[config.mk]
export PLATFORM = ihp-sg13g2
export DESIGN_NAME = spi_embed_loader
export DESIGN_NICKNAME = d
export VERILOG_FILES = /design/src/rtl/spi_embed_loader.sv
export SDC_FILE = /design/constraint.sdc
export NUM_CORES = 1
export LEC_CHECK = 0
export BUFFER_PORTS_ARGS = -buffer_cell sg13g2_buf_4
export CAP_MARGIN = 5
export CORE_MARGIN = 20
export CORE_UTILIZATION = 45
export DETAILED_ROUTE_END_ITERATION = 16
export PLACE_DENSITY_LB_ADDON = 0.08
export SLEW_MARGIN = 40
export SYNTH_ARGS = -nofsm -noshare
export SYNTH_HDL_FRONTEND = slang
export SYNTH_SLANG_ARGS = --single-unit
[constraint.sdc]
create_clock -name i_clk -period 2.3 [get_ports i_clk]
set_input_delay 0.46 -clock i_clk [delete_from_list [all_inputs] [get_ports i_clk]]
set_output_delay 0.46 -clock i_clk [all_outputs]
set_load 0.005 [all_outputs]
[src/rtl/spi_embed_loader.sv]
// spi_embed_loader: SPI-slave frame decoder that issues single bus writes/reads.
// Ports: i_clk/i_rst_n; i_spi_clk/i_spi_mosi async pads, o_spi_miso busy/read data;
//   o_bus_req/we/addr/data request held until i_bus_ack; i_bus_data read data.
module spi_embed_loader #(
   parameter int AW   = 24,
   parameter int DW   = 16,
   parameter int SYNC = 2
) (
   input  logic          i_clk,
   input  logic          i_rst_n,
   input  logic          i_spi_clk,
   input  logic          i_spi_mosi,
   output logic          o_spi_miso,
   output logic          o_bus_req,
   output logic          o_bus_we,
   output logic [AW-1:0] o_bus_addr,
   output logic [DW-1:0] o_bus_data,
   input  logic          i_bus_ack,
   input  logic [DW-1:0] i_bus_data
);
   localparam int MW = (AW > DW) ? AW : DW;
   localparam int CW = $clog2(MW + 1);

   typedef enum logic [2:0] {
      IDLE, ADDR, WE, DATA, BUS, DONE, RDOUT
   } state_t;

   state_t          state;
   logic [SYNC-1:0] clk_sync;
   logic [SYNC-1:0] mosi_sync;
   logic            clk_prev;
   logic            rise;
   logic            bit_in;
   logic [CW-1:0]   cnt;
   logic [AW-1:0]   addr_sr;
   logic [DW-1:0]   rd_sr;

   // Sync flops reset to the idle-high level so releasing reset
   // with spi_clk high never looks like a rising edge.
   always_ff @(posedge i_clk or negedge i_rst_n) begin
      if (!i_rst_n) begin
         clk_sync  <= '1;
         mosi_sync <= '1;
         clk_prev  <= 1'b1;
      end else begin
         clk_sync  <= {clk_sync[SYNC-2:0], i_spi_clk};
         mosi_sync <= {mosi_sync[SYNC-2:0], i_spi_mosi};
         clk_prev  <= clk_sync[SYNC-1];
      end
   end

   assign rise   = clk_sync[SYNC-1] & ~clk_prev;
   assign bit_in = mosi_sync[SYNC-1];

   always_ff @(posedge i_clk or negedge i_rst_n) begin
      if (!i_rst_n) begin
         state      <= IDLE;
         cnt        <= '0;
         addr_sr    <= '0;
         rd_sr      <= '0;
         o_spi_miso <= 1'b0;
         o_bus_req  <= 1'b0;
         o_bus_we   <= 1'b0;
         o_bus_addr <= '0;
         o_bus_data <= '0;
      end else begin
         unique case (state)
            IDLE: if (rise && !bit_in) begin
               state      <= ADDR;
               cnt        <= '0;
               o_spi_miso <= 1'b1;
            end
            ADDR: if (rise) begin
               addr_sr <= {bit_in, addr_sr[AW-1:1]};
               if (cnt == CW'(AW - 1)) state <= WE;
               else                    cnt   <= cnt + 1'b1;
            end
            WE: if (rise) begin
               o_bus_we   <= bit_in;
               o_bus_addr <= addr_sr;
               cnt        <= '0;
               if (bit_in) begin
                  state <= DATA;
               end else begin
                  state     <= BUS;
                  o_bus_req <= 1'b1;
               end
            end
            // Data shifts straight into the bus register; it only
            // has to hold still once the request is raised.
            DATA: if (rise) begin
               o_bus_data <= {bit_in, o_bus_data[DW-1:1]};
               if (cnt == CW'(DW - 1)) begin
                  state     <= BUS;
                  o_bus_req <= 1'b1;
               end else begin
                  cnt <= cnt + 1'b1;
               end
            end
            // SPI edges are deliberately not looked at here.
            BUS: if (i_bus_ack) begin
               o_bus_req  <= 1'b0;
               o_spi_miso <= 1'b0;
               rd_sr      <= i_bus_data;
               state      <= DONE;
            end
            // Write: this edge is the end bit. Read: it presents bit0.
            DONE: if (rise) begin
               if (o_bus_we) begin
                  state <= IDLE;
               end else begin
                  o_spi_miso <= rd_sr[0];
                  rd_sr      <= rd_sr >> 1;
                  cnt        <= '0;
                  state      <= RDOUT;
               end
            end
            // DW more edges: the first DW-1 present bits 1..DW-1,
            // the last returns miso to idle.
            RDOUT: if (rise) begin
               if (cnt == CW'(DW - 1)) begin
                  state      <= IDLE;
                  o_spi_miso <= 1'b0;
               end else begin
                  o_spi_miso <= rd_sr[0];
                  rd_sr      <= rd_sr >> 1;
                  cnt        <= cnt + 1'b1;
               end
            end
            default: state <= IDLE;
         endcase
      end
   end
endmodule

==> results of run 1 <==
[registers in the layout (all words and copies together) (netlist names)]
signal      cells
clk_sync        2
o_bus_we        1
o_bus_addr     24
rd_sr          16
o_bus_req       1
addr_sr        24
cnt             5
state           3
clk_prev        1
mosi_sync       2
o_spi_miso      1
o_bus_data     16
[logic make-up after synthesis]
family,count (synthesis),share of synthesized area
DFF,96,0.609
buffers and inverters,25,0.0420
muxes,99,0.232
AOI/OAI and AO/OA,36,0.0458
and+or+nand+nor,55,0.0674
xor gates and xnor gates,2,0.00376
[cells in the final DEF (no fill, tap or decap), types with 2 or more instances in the layout]
cell and n:
mux2_1 99, a22oi_1 3, buf_4 64, nand4_1 5
nand3_1 5, nor2_1 12, buf_8 16, nand2b_1 5
and2_1 4, inv_1 7, nand3b_1 2, nand2_1 6
buf_1 35, o21ai_1 13, nor2b_1 5, dfrbpq_1 96
a21oi_1 15, a21o_1 3, buf_2 2, nor3_1 5
[routing by layer]
metal   routed length [um]  global-route usage
Metal2                5920               0.135
Metal3                5550              0.0964
Metal5                   0                   0
Metal4                 108                   0
[worst paths after layout]
kind                            depth (start not counted)            end  slack, ns
worst max-delay path                                    6         cnt[1]       0.81
min in group asynchronous                               2       rd_sr[8]       0.45
worst min register to register                          0   mosi_sync[1]       0.20
worst min-delay path                                    0   mosi_sync[1]       0.20
max in group asynchronous                               4  o_bus_data[2]       1.27
worst max register to register                          6         cnt[1]       0.81
[per-stage QoR]
step                      setup WS [ns]  total power [mW]  area [um^2]  cells  hold WS (ns)
final                             0.806              4.70         9040    414         0.196
after detailed placement          0.753              3.82         8650    397         0.189
after global placement            0.777              3.80         8650    397         0.187
after floorplan                    1.01              3.55         7730    313         0.184
after CTS                         0.804              4.74         9040    414         0.198
after global routing              0.652              4.91         9040    414         0.200
[area by class of cell]
class / count / area (um^2)
clock buffer: 17 / 392
fill: 831 / 7250
inverter: 9 / 56.2
multi-input combinational: 192 / 2700
sequential: 96 / 4700
timing repair buffer: 100 / 1190
[power groups by stage]
stage          sequential (mW)  combinational, mW  clock, mW
2_1_floorplan             2.85              0.705          0
3_3_place_gp              2.91              0.897          0
3_5_place_dp              2.91              0.914          0
4_1_cts                   2.89              0.913      0.938
5_1_grt                   2.92              0.995      0.993
6_report                  2.88              0.907      0.912
==> results.sh, run 1 <==
export IMPL_clk_pin_slew_worst_paths_ns=0.04
export IMPL_syn_area_per_cell_um2=24.7
export IMPL_io_pins=64
export IMPL_syn_nets=334
export IMPL_p_sw_uw=939
export IMPL_rsz0062_at_grt="no"
export IMPL_swShare=0.200
export IMPL_yosysTopAreaCell="dfrbpq_1"
export IMPL_p_leak_nw=518
export IMPL_wl_um=11600
export IMPL_clockPowerShare=0.194
export IMPL_routabilityCongestion=0.505
export IMPL_cts_hold_buf=0
export IMPL_worstHoldStart="mosi_sync[0]"
export IMPL_dp_hpwl_um=8710
export IMPL_grt_pass1_vias=2840
export IMPL_die_w_um=171
export IMPL_antenna_found_initial=0
export IMPL_p_seq_frac=0.613
export IMPL_crit_start="state[2]"
export IMPL_floorplan_rows=33
export IMPL_vias_per_cell=6.23
export IMPL_netlist_top_cells_area="dfrbpq_1 61%, mux2_1 23%, a21oi_1 1.8%"
export IMPL_post_cts_repair_setup_buffers=0
export IMPL_cp_slowest_cell="nand4_1"
export IMPL_hold_viol_final=0
export IMPL_nets=437
export IMPL_ant_nets=0
export IMPL_dieArea_mm2=0.0293
export IMPL_drv_fanout=1
export IMPL_maxSlewViolCount=0
export IMPL_utilization=0.555
export IMPL_synth_cell_type_count=33
export IMPL_dr_total_vias=2580
export IMPL_fin_setup_tns_ns=0
export IMPL_max_vdd_ir_drop_uv=5520
export IMPL_tritoncts="done"
export IMPL_cellInternalPower_mw=3.76
export IMPL_coreArea_mm2=0.0163
export IMPL_n_antenna_cell=0
export IMPL_crit_family="simple AND/OR/NAND/NOR gates"
export IMPL_r2r_start="state[2]"
export IMPL_clk_latency_ns=0.34
export IMPL_slew_headroom=0.818
export IMPL_yosys_warnings=1
export IMPL_track_usage=0.0569
export IMPL_cts_sinks=96
export IMPL_crit_chain="buf_1 > nor2b_1 > o21ai_1 > nand4_1 > or3_1 > a21o_1"
export IMPL_cts_path_max_buffers=2
export IMPL_combPwrFrac=0.193
export IMPL_start_util=0.474
export IMPL_h_tree_depth=4
export IMPL_cp_num_buf_inv=1
export IMPL_grt_pass1_wl_um=18600
export IMPL_worst_pin_slew_ns=0.455
export IMPL_crit_path_end_kind="flip-flop"
export IMPL_post_drt_wl_per_cell_um=28.0
export IMPL_taps=0
export IMPL_die_h_um=171
export IMPL_drive_gt1_frac=0.213
export IMPL_slowest_delay_ns=0.41
export IMPL_period_share=0.650
export IMPL_synth_area_mm2=0.00773
export IMPL_yosys_top_cells_count="99 x mux2_1, 96 x dfrbpq_1, 15 x a21oi_1"
export IMPL_setup_viol=0
export IMPL_drc_errors=0
export IMPL_area_delta_synth_final_pct=17.0
export IMPL_worstSetupStartpointType="flip-flop"
export IMPL_cts_resized=0
export IMPL_grt_overflow=0
export IMPL_synth_cells=313
export IMPL_path_class="flip-flop to flip-flop"
export IMPL_required_ns=2.52
export IMPL_netlist_area_leader_share=0.609
export IMPL_ys_seq_elements=96
export IMPL_cp_data_arrival_time_ns=1.71
export IMPL_period_needed_ns=1.49
export IMPL_dr_pass1_iters=4
export IMPL_violations="fanout limit"
export IMPL_cts_buffers=17
export IMPL_hp_class="flip-flop to flip-flop"
export IMPL_final_setup_skew_ns=0.00498
export IMPL_ys_seq_area_frac=0.609
export IMPL_io_buffers=63
export IMPL_status="finished, violations left"
export IMPL_synth_most_common_cell="mux2_1"
export IMPL_power_density_mw_per_mm2=520
export IMPL_ys_flop_type="dfrbpq_1"
export IMPL_fmax_mhz=669
export IMPL_drtIter0Drc=107
export IMPL_cap_violations=0
export IMPL_cts_root_buf="buf_4"
export IMPL_grt_max_degree=17
export IMPL_path_max_fanout=8
Note: power is estimated with default switching activity, not from simulation.
==> run 2: changes to the inputs <==
==> constraint.sdc (replaced) <==
create_clock -name i_clk -period 1.2 [get_ports i_clk]
set_input_delay 0.24 -clock i_clk [delete_from_list [all_inputs] [get_ports i_clk]]
set_output_delay 0.24 -clock i_clk [all_outputs]
set_load 0.005 [all_outputs]
==> run 2 against run 1 <==
The run still ends with fanout limit unresolved; sequential share of layout area is 2.1 points lower; critical path depth is 1 higher; register-to-register slack worse by 0.78 ns; maximum frequency is 28% higher; wire length is 0.98% higher; utilization is 2.4 points higher; sequential cell count stayed put; via count is 2.1% higher; sequential power is 91% higher; clock power is 93% higher; clock skew is 0.0021 ns lower; worst setup slack worse by 0.78 ns; critical endpoint is now cnt[0].
==> results.sh, run 2 (synthesized netlist as in run 1, its figures left out) <==
export IMPL_p_leak_nw=504
export IMPL_rsz0062_at_grt="yes"
export IMPL_crit_path_end_kind="flip-flop"
export IMPL_nets=462
export IMPL_dp_hpwl_um=8830
export IMPL_r2r_slack_ns=0.03
export IMPL_floorplan_rows=33
export IMPL_grt_max_degree=17
export IMPL_cts_buffers=17
export IMPL_drv_fanout=1
export IMPL_h_tree_depth=4
export IMPL_taps=0
export IMPL_cap_violations=0
export IMPL_cp_depth=7
export IMPL_post_drt_wl_per_cell_um=26.6
export IMPL_layout_common_cells="99 x mux2_1, 93 x dfrbpq_1, 66 x buf_4"
export IMPL_drc_errors=0
export IMPL_io_buffers=63
export IMPL_slowest_delay_ns=0.22
export IMPL_fmax_mhz=854
export IMPL_clk_latency_ns=0.34
export IMPL_violations="fanout limit"
export IMPL_setup_ws_ns=0.0292
export IMPL_dieArea_mm2=0.0293
export IMPL_area_delta_synth_final_pct=22.1
export IMPL_period_needed_ns=1.17
export IMPL_crit_start="state[1]"
export IMPL_cp_slowest_cell="dfrbpq_2"
export IMPL_r2r_start="state[1]"
export IMPL_clk_pin_slew_worst_paths_ns=0.04
export IMPL_grt_pass1_vias=2916
export IMPL_die_h_um=171
export IMPL_reg2reg_depth=7
export IMPL_io_pins=64
export IMPL_power_density_mw_per_mm2=987
export IMPL_coreArea_mm2=0.0163
export IMPL_maxSlewViolCount=0
export IMPL_cp_data_arrival_time_ns=1.39
export IMPL_vias_per_cell=6.00
export IMPL_final_common_cell="mux2_1"
export IMPL_crit_chain="buf_2 > nor2b_2 > o21ai_1 > nand4_1 > buf_8 > nor2_1 > mux2_1"
export IMPL_start_util=0.474
export IMPL_cp_num_buf_inv=2
export IMPL_cts_root_buf="buf_4"
export IMPL_drive_gt1_frac=0.273
export IMPL_hold_viol_final=0
export IMPL_dr_total_vias=2633
export IMPL_path_class="flip-flop to flip-flop"
export IMPL_tritoncts="done"
export IMPL_pre_cts_slack_ns=0.00216
export IMPL_critPathCapture="cnt[0]"
export IMPL_antenna_found_initial=0
export IMPL_cts_path_max_buffers=2
export IMPL_final_setup_skew_ns=0.00286
export IMPL_setup_viol=0
export IMPL_track_usage=0.0560
export IMPL_fin_setup_tns_ns=0
export IMPL_grt_overflow=0
export IMPL_slew_headroom=0.904
export IMPL_cts_sinks=96
export IMPL_required_ns=1.42
export IMPL_routabilityCongestion=0.499
export IMPL_fillers=805
export IMPL_grt_pass1_wl_um=18300
export IMPL_hp_class="primary input to async pin"
export IMPL_dr_pass1_iters=4
export IMPL_ant_nets=0
export IMPL_die_w_um=171
export IMPL_drtIter0Drc=120
export IMPL_period_share=0.976
export IMPL_wl_um=11700
export IMPL_crit_family="simple AND/OR/NAND/NOR gates"
export IMPL_max_vdd_ir_drop_uv=11900
export IMPL_status="finished, violations left"
export IMPL_n_antenna_cell=0
export IMPL_path_max_fanout=8
export IMPL_worst_pin_slew_ns=0.242
export IMPL_r2r_end="cnt[0]"
export IMPL_worstSetupStartpointType="flip-flop"
export IMPL_reg_top3="addr_sr (24), o_bus_addr (24)"
==> run 2: routing by layer <==
metal / part of all wire / up-vias / wire [um] / GRT usage
Metal1: - / 1448 / - / -
Metal2: 0.51 / 1175 / 5940 / 0.128
Metal3: 0.49 / 10 / 5730 / 0.0985
Metal4: 0.0024 / 0 / 28 / 0
Metal5: 0 / - / 0 / 0
==> run 2: power by group <==
group	switching (mW)	internal, mW	total [mW]
Combinational	0.836	1.21	2.05
Clock	0.755	1.01	1.76
Sequential	0.294	5.21	5.51
Total	1.89	7.43	9.31
==> run 2: what timing repair did <==
action	CTS	global route
resized for setup	0	8
gates cloned	0	0
setup buffers	0	1
pin swaps	1	4
hold endpoints to repair	0	2
endpoints found under the setup margin	2	83
hold buffers	0	2
==> run 2: how the worst min path moves through the flow <==
stage | startpoint | to | slack [ns] | depth (start not counted)
detailed placement | mosi_sync[0] | mosi_sync[1] | 0.19 | 0
global placement | mosi_sync[0] | mosi_sync[1] | 0.19 | 0
finish | i_rst_n | addr_sr[23] | 0.12 | 1
floorplan | clk_sync[0] | clk_sync[1] | 0.18 | 0
global route | i_rst_n | o_bus_addr[23] | 0.09 | 1
CTS | i_spi_clk | clk_sync[0] | 0.009 | 2
==> run 2: final cells by class <==
class / instances / area (um^2) / share of cell area
Sequential cell: 96 / 4710 / 0.499
Multi-Input combinational cell: 192 / 2720 / 0.288
Timing Repair Buffer: 125 / 1560 / 0.165
Inverter: 9 / 56.2 / 0.00596
Clock buffer: 17 / 392 / 0.0415
==> run 2: per-stage QoR <==
stage                     utilization  total power [mW]  instance area [um^2]  cells  hold slack (ns)
after detailed placement        0.551              7.57                  8980    419            0.186
final                           0.579              9.31                  9430    439            0.120
after floorplan                     -              6.81                  7730    313            0.184
after global placement          0.551              7.55                  8980    419            0.185
after global routing            0.579              9.68                  9430    439           0.0931
after CTS                       0.575              9.33                  9370    436          0.00890
==> run 3: changes to the inputs <==
--- a/config.mk
+++ b/config.mk
@@ -7,10 +7,10 @@
 export LEC_CHECK = 0
 export BUFFER_PORTS_ARGS = -buffer_cell sg13g2_buf_4
 export CAP_MARGIN = 5
-export CORE_MARGIN = 20
 export CORE_UTILIZATION = 45
 export DETAILED_ROUTE_END_ITERATION = 16
 export PLACE_DENSITY_LB_ADDON = 0.08
+export SETUP_SLACK_MARGIN = 0.5
 export SLEW_MARGIN = 40
 export SYNTH_ARGS = -nofsm -noshare
 export SYNTH_HDL_FRONTEND = slang
==> run 3 against run 2 <==
The flow still finishes with violations (fanout limit); critical path depth down 1; via count grew 15%; combinational power grew 40%; largest cell class unchanged.
==> results.sh, run 3 (synthesized netlist as in run 1, its figures left out) <==
export IMPL_clk_pin_slew_worst_paths_ns=0.04
export IMPL_reg_top3="addr_sr (24), o_bus_addr (24)"
export IMPL_clockPowerShare=0.189
export IMPL_path_max_fanout=5
export IMPL_critPathCapture="state[1]"
export IMPL_drtIter0Drc=154
export IMPL_ant_nets=0
export IMPL_slew_headroom=0.909
export IMPL_fmax_mhz=847
export IMPL_dp_hpwl_um=8540
export IMPL_grt_pass1_wl_um=21100
export IMPL_n_antenna_cell=0
export IMPL_p_leak_nw=467
export IMPL_area_delta_synth_final_pct=44.4
export IMPL_maxSlewViolCount=0
export IMPL_wl_metal3_um=5900
export IMPL_hold_ws_ns=0.160
export IMPL_p_seq_frac=0.536
export IMPL_post_drt_wl_per_cell_um=24.8
export IMPL_drt_metal2_wl_um=7210
export IMPL_cts_path_max_buffers=2
export IMPL_grt_pass1_vias=3301
export IMPL_layout_common_cells="113 x buf_1, 99 x mux2_1, 71 x buf_8"
export IMPL_period_share=0.983
export IMPL_maxUsedRoutingLayer="Metal4"
export IMPL_final_setup_skew_ns=0.00406
export IMPL_status="finished, violations left"
export IMPL_fillers=762
export IMPL_dpl_cell_count=412
export IMPL_multi_input_area_mm2=0.00280
export IMPL_r2r_slack_ns=0.02
export IMPL_grt_max_degree=17
export IMPL_taps=0
export IMPL_start_util=0.461
export IMPL_crit_chain="buf_1 > xor2_1 > a21o_1 > a22oi_1 > o21ai_1 > mux2_1"
export IMPL_dr_total_vias=3017
export IMPL_die_h_um=166
export IMPL_tritoncts="done"
export IMPL_dr_pass1_iters=4
export IMPL_r2r_end="state[1]"
export IMPL_coreArea_mm2=0.0168
export IMPL_slowest_delay_ns=0.21
export IMPL_hp_class="primary input to flip-flop"
export IMPL_power_density_mw_per_mm2=931
export IMPL_wl_um=13300
export IMPL_cp_data_arrival_time_ns=1.40
export IMPL_routabilityCongestion=0.486
export IMPL_setup_ws_ns=0.0199
export IMPL_r2r_start="state[1]"
export IMPL_cts_buffers=17
export IMPL_cellInternalPower_mw=8.22
export IMPL_track_usage=0.0655
export IMPL_cts_sinks=96
export IMPL_worstSetupStartpointType="flip-flop"
export IMPL_crit_start="state[1]"
export IMPL_combPwrFrac=0.276
export IMPL_io_buffers=63
export IMPL_hold_viol_final=0
export IMPL_dieArea_mm2=0.0276
export IMPL_die_w_um=166
export IMPL_seqCellArea_mm2=0.00480
export IMPL_h_tree_depth=4
export IMPL_clk_latency_ns=0.33
export IMPL_floorplan_rows=34
export IMPL_pre_cts_slack_ns=0.0406
export IMPL_cp_slowest_cell="dfrbpq_2"
export IMPL_drc_errors=0
export IMPL_io_pins=64
export IMPL_nets=547
export IMPL_rsz0062_at_grt="yes"
export IMPL_cap_violations=0
export IMPL_drive_gt1_frac=0.382
export IMPL_antenna_found_initial=0
export IMPL_grt_overflow=0
export IMPL_violations="fanout limit"
export IMPL_dr_wl_metal4_um=234
export IMPL_reg2reg_depth=6
export IMPL_path_class="flip-flop to flip-flop"
export IMPL_crit_path_end_kind="flip-flop"
export IMPL_drv_fanout=1
export IMPL_setup_viol=0
export IMPL_final_common_cell="buf_1"
export IMPL_cts_root_buf="buf_4"
export IMPL_layout_cells_non_filler=539
export IMPL_swShare=0.209
export IMPL_period_needed_ns=1.18
export IMPL_worst_pin_slew_ns=0.227
export IMPL_max_vdd_ir_drop_uv=7130
export IMPL_required_ns=1.42
export IMPL_vias_per_cell=5.60
export IMPL_p_sw_mw=2.17
[run 3: layout make-up]
cell class / instances / share of cell area
sequential: 96 / 0.430
timing repair buffer: 210 / 0.268
multi-input combinational: 192 / 0.251
clock buffer: 32 / 0.0449
inverter: 9 / 0.00569
[run 3: metrics by stage]
stage	cell area [um^2]	total power, mW	TNS [ns]	utilization
after floorplan	7840	6.91	0	-
after global placement	8970	7.50	0	0.534
after detailed placement	8970	7.51	0	0.534
after CTS	10500	10.0	0	0.627
after global routing	11200	10.8	-0.118	0.665
final	11200	10.4	0	0.665
[run 3: worst min-delay path by stage]
stage	startpoint	endpoint	depth (start not counted)
2_1_floorplan	clk_sync[0]	clk_sync[1]	0
3_3_place_gp	clk_sync[0]	clk_sync[1]	0
3_5_place_dp	clk_sync[0]	clk_sync[1]	0
4_1_cts	i_spi_mosi	mosi_sync[0]	2
5_1_grt	i_bus_data[15]	rd_sr[15]	3
6_report	i_bus_data[15]	rd_sr[15]	3
[run 3: routing by layer]
metal	vias to the layer above	GRT usage
Metal2	1329	0.160
Metal1	1638	-
Metal5	-	0
Metal4	0	0
Metal3	50	0.108
[run 3: power by group through the flow]
stage | Sequential, mW | Clock, mW | Combinational (mW)
after floorplan | 5.48 | 0 | 1.43
after global placement | 5.58 | 0 | 1.92
after detailed placement | 5.59 | 0 | 1.92
after CTS | 5.57 | 2.01 | 2.42
after global routing | 5.63 | 2.13 | 3.08
final | 5.56 | 1.96 | 2.86
[run 3: worst max-delay path, delay by kind of cell (launching register included)]
family	cells	cell delay, ns
xor+xnor	1	0.15
mux	1	0.21
compound gates	3	0.40
buf+inv	1	0.09
flops	1	0.21
[run 3: repair_timing]
item                                   4_1_cts  5_1_grt
hold buffers                                 0        2
gates resized for setup                    101       42
setup buffers                               61       32
endpoints found under the hold margin        0        2
pin swaps                                   17       12
cloned                                       0        0
setup endpoints to repair                  134      134
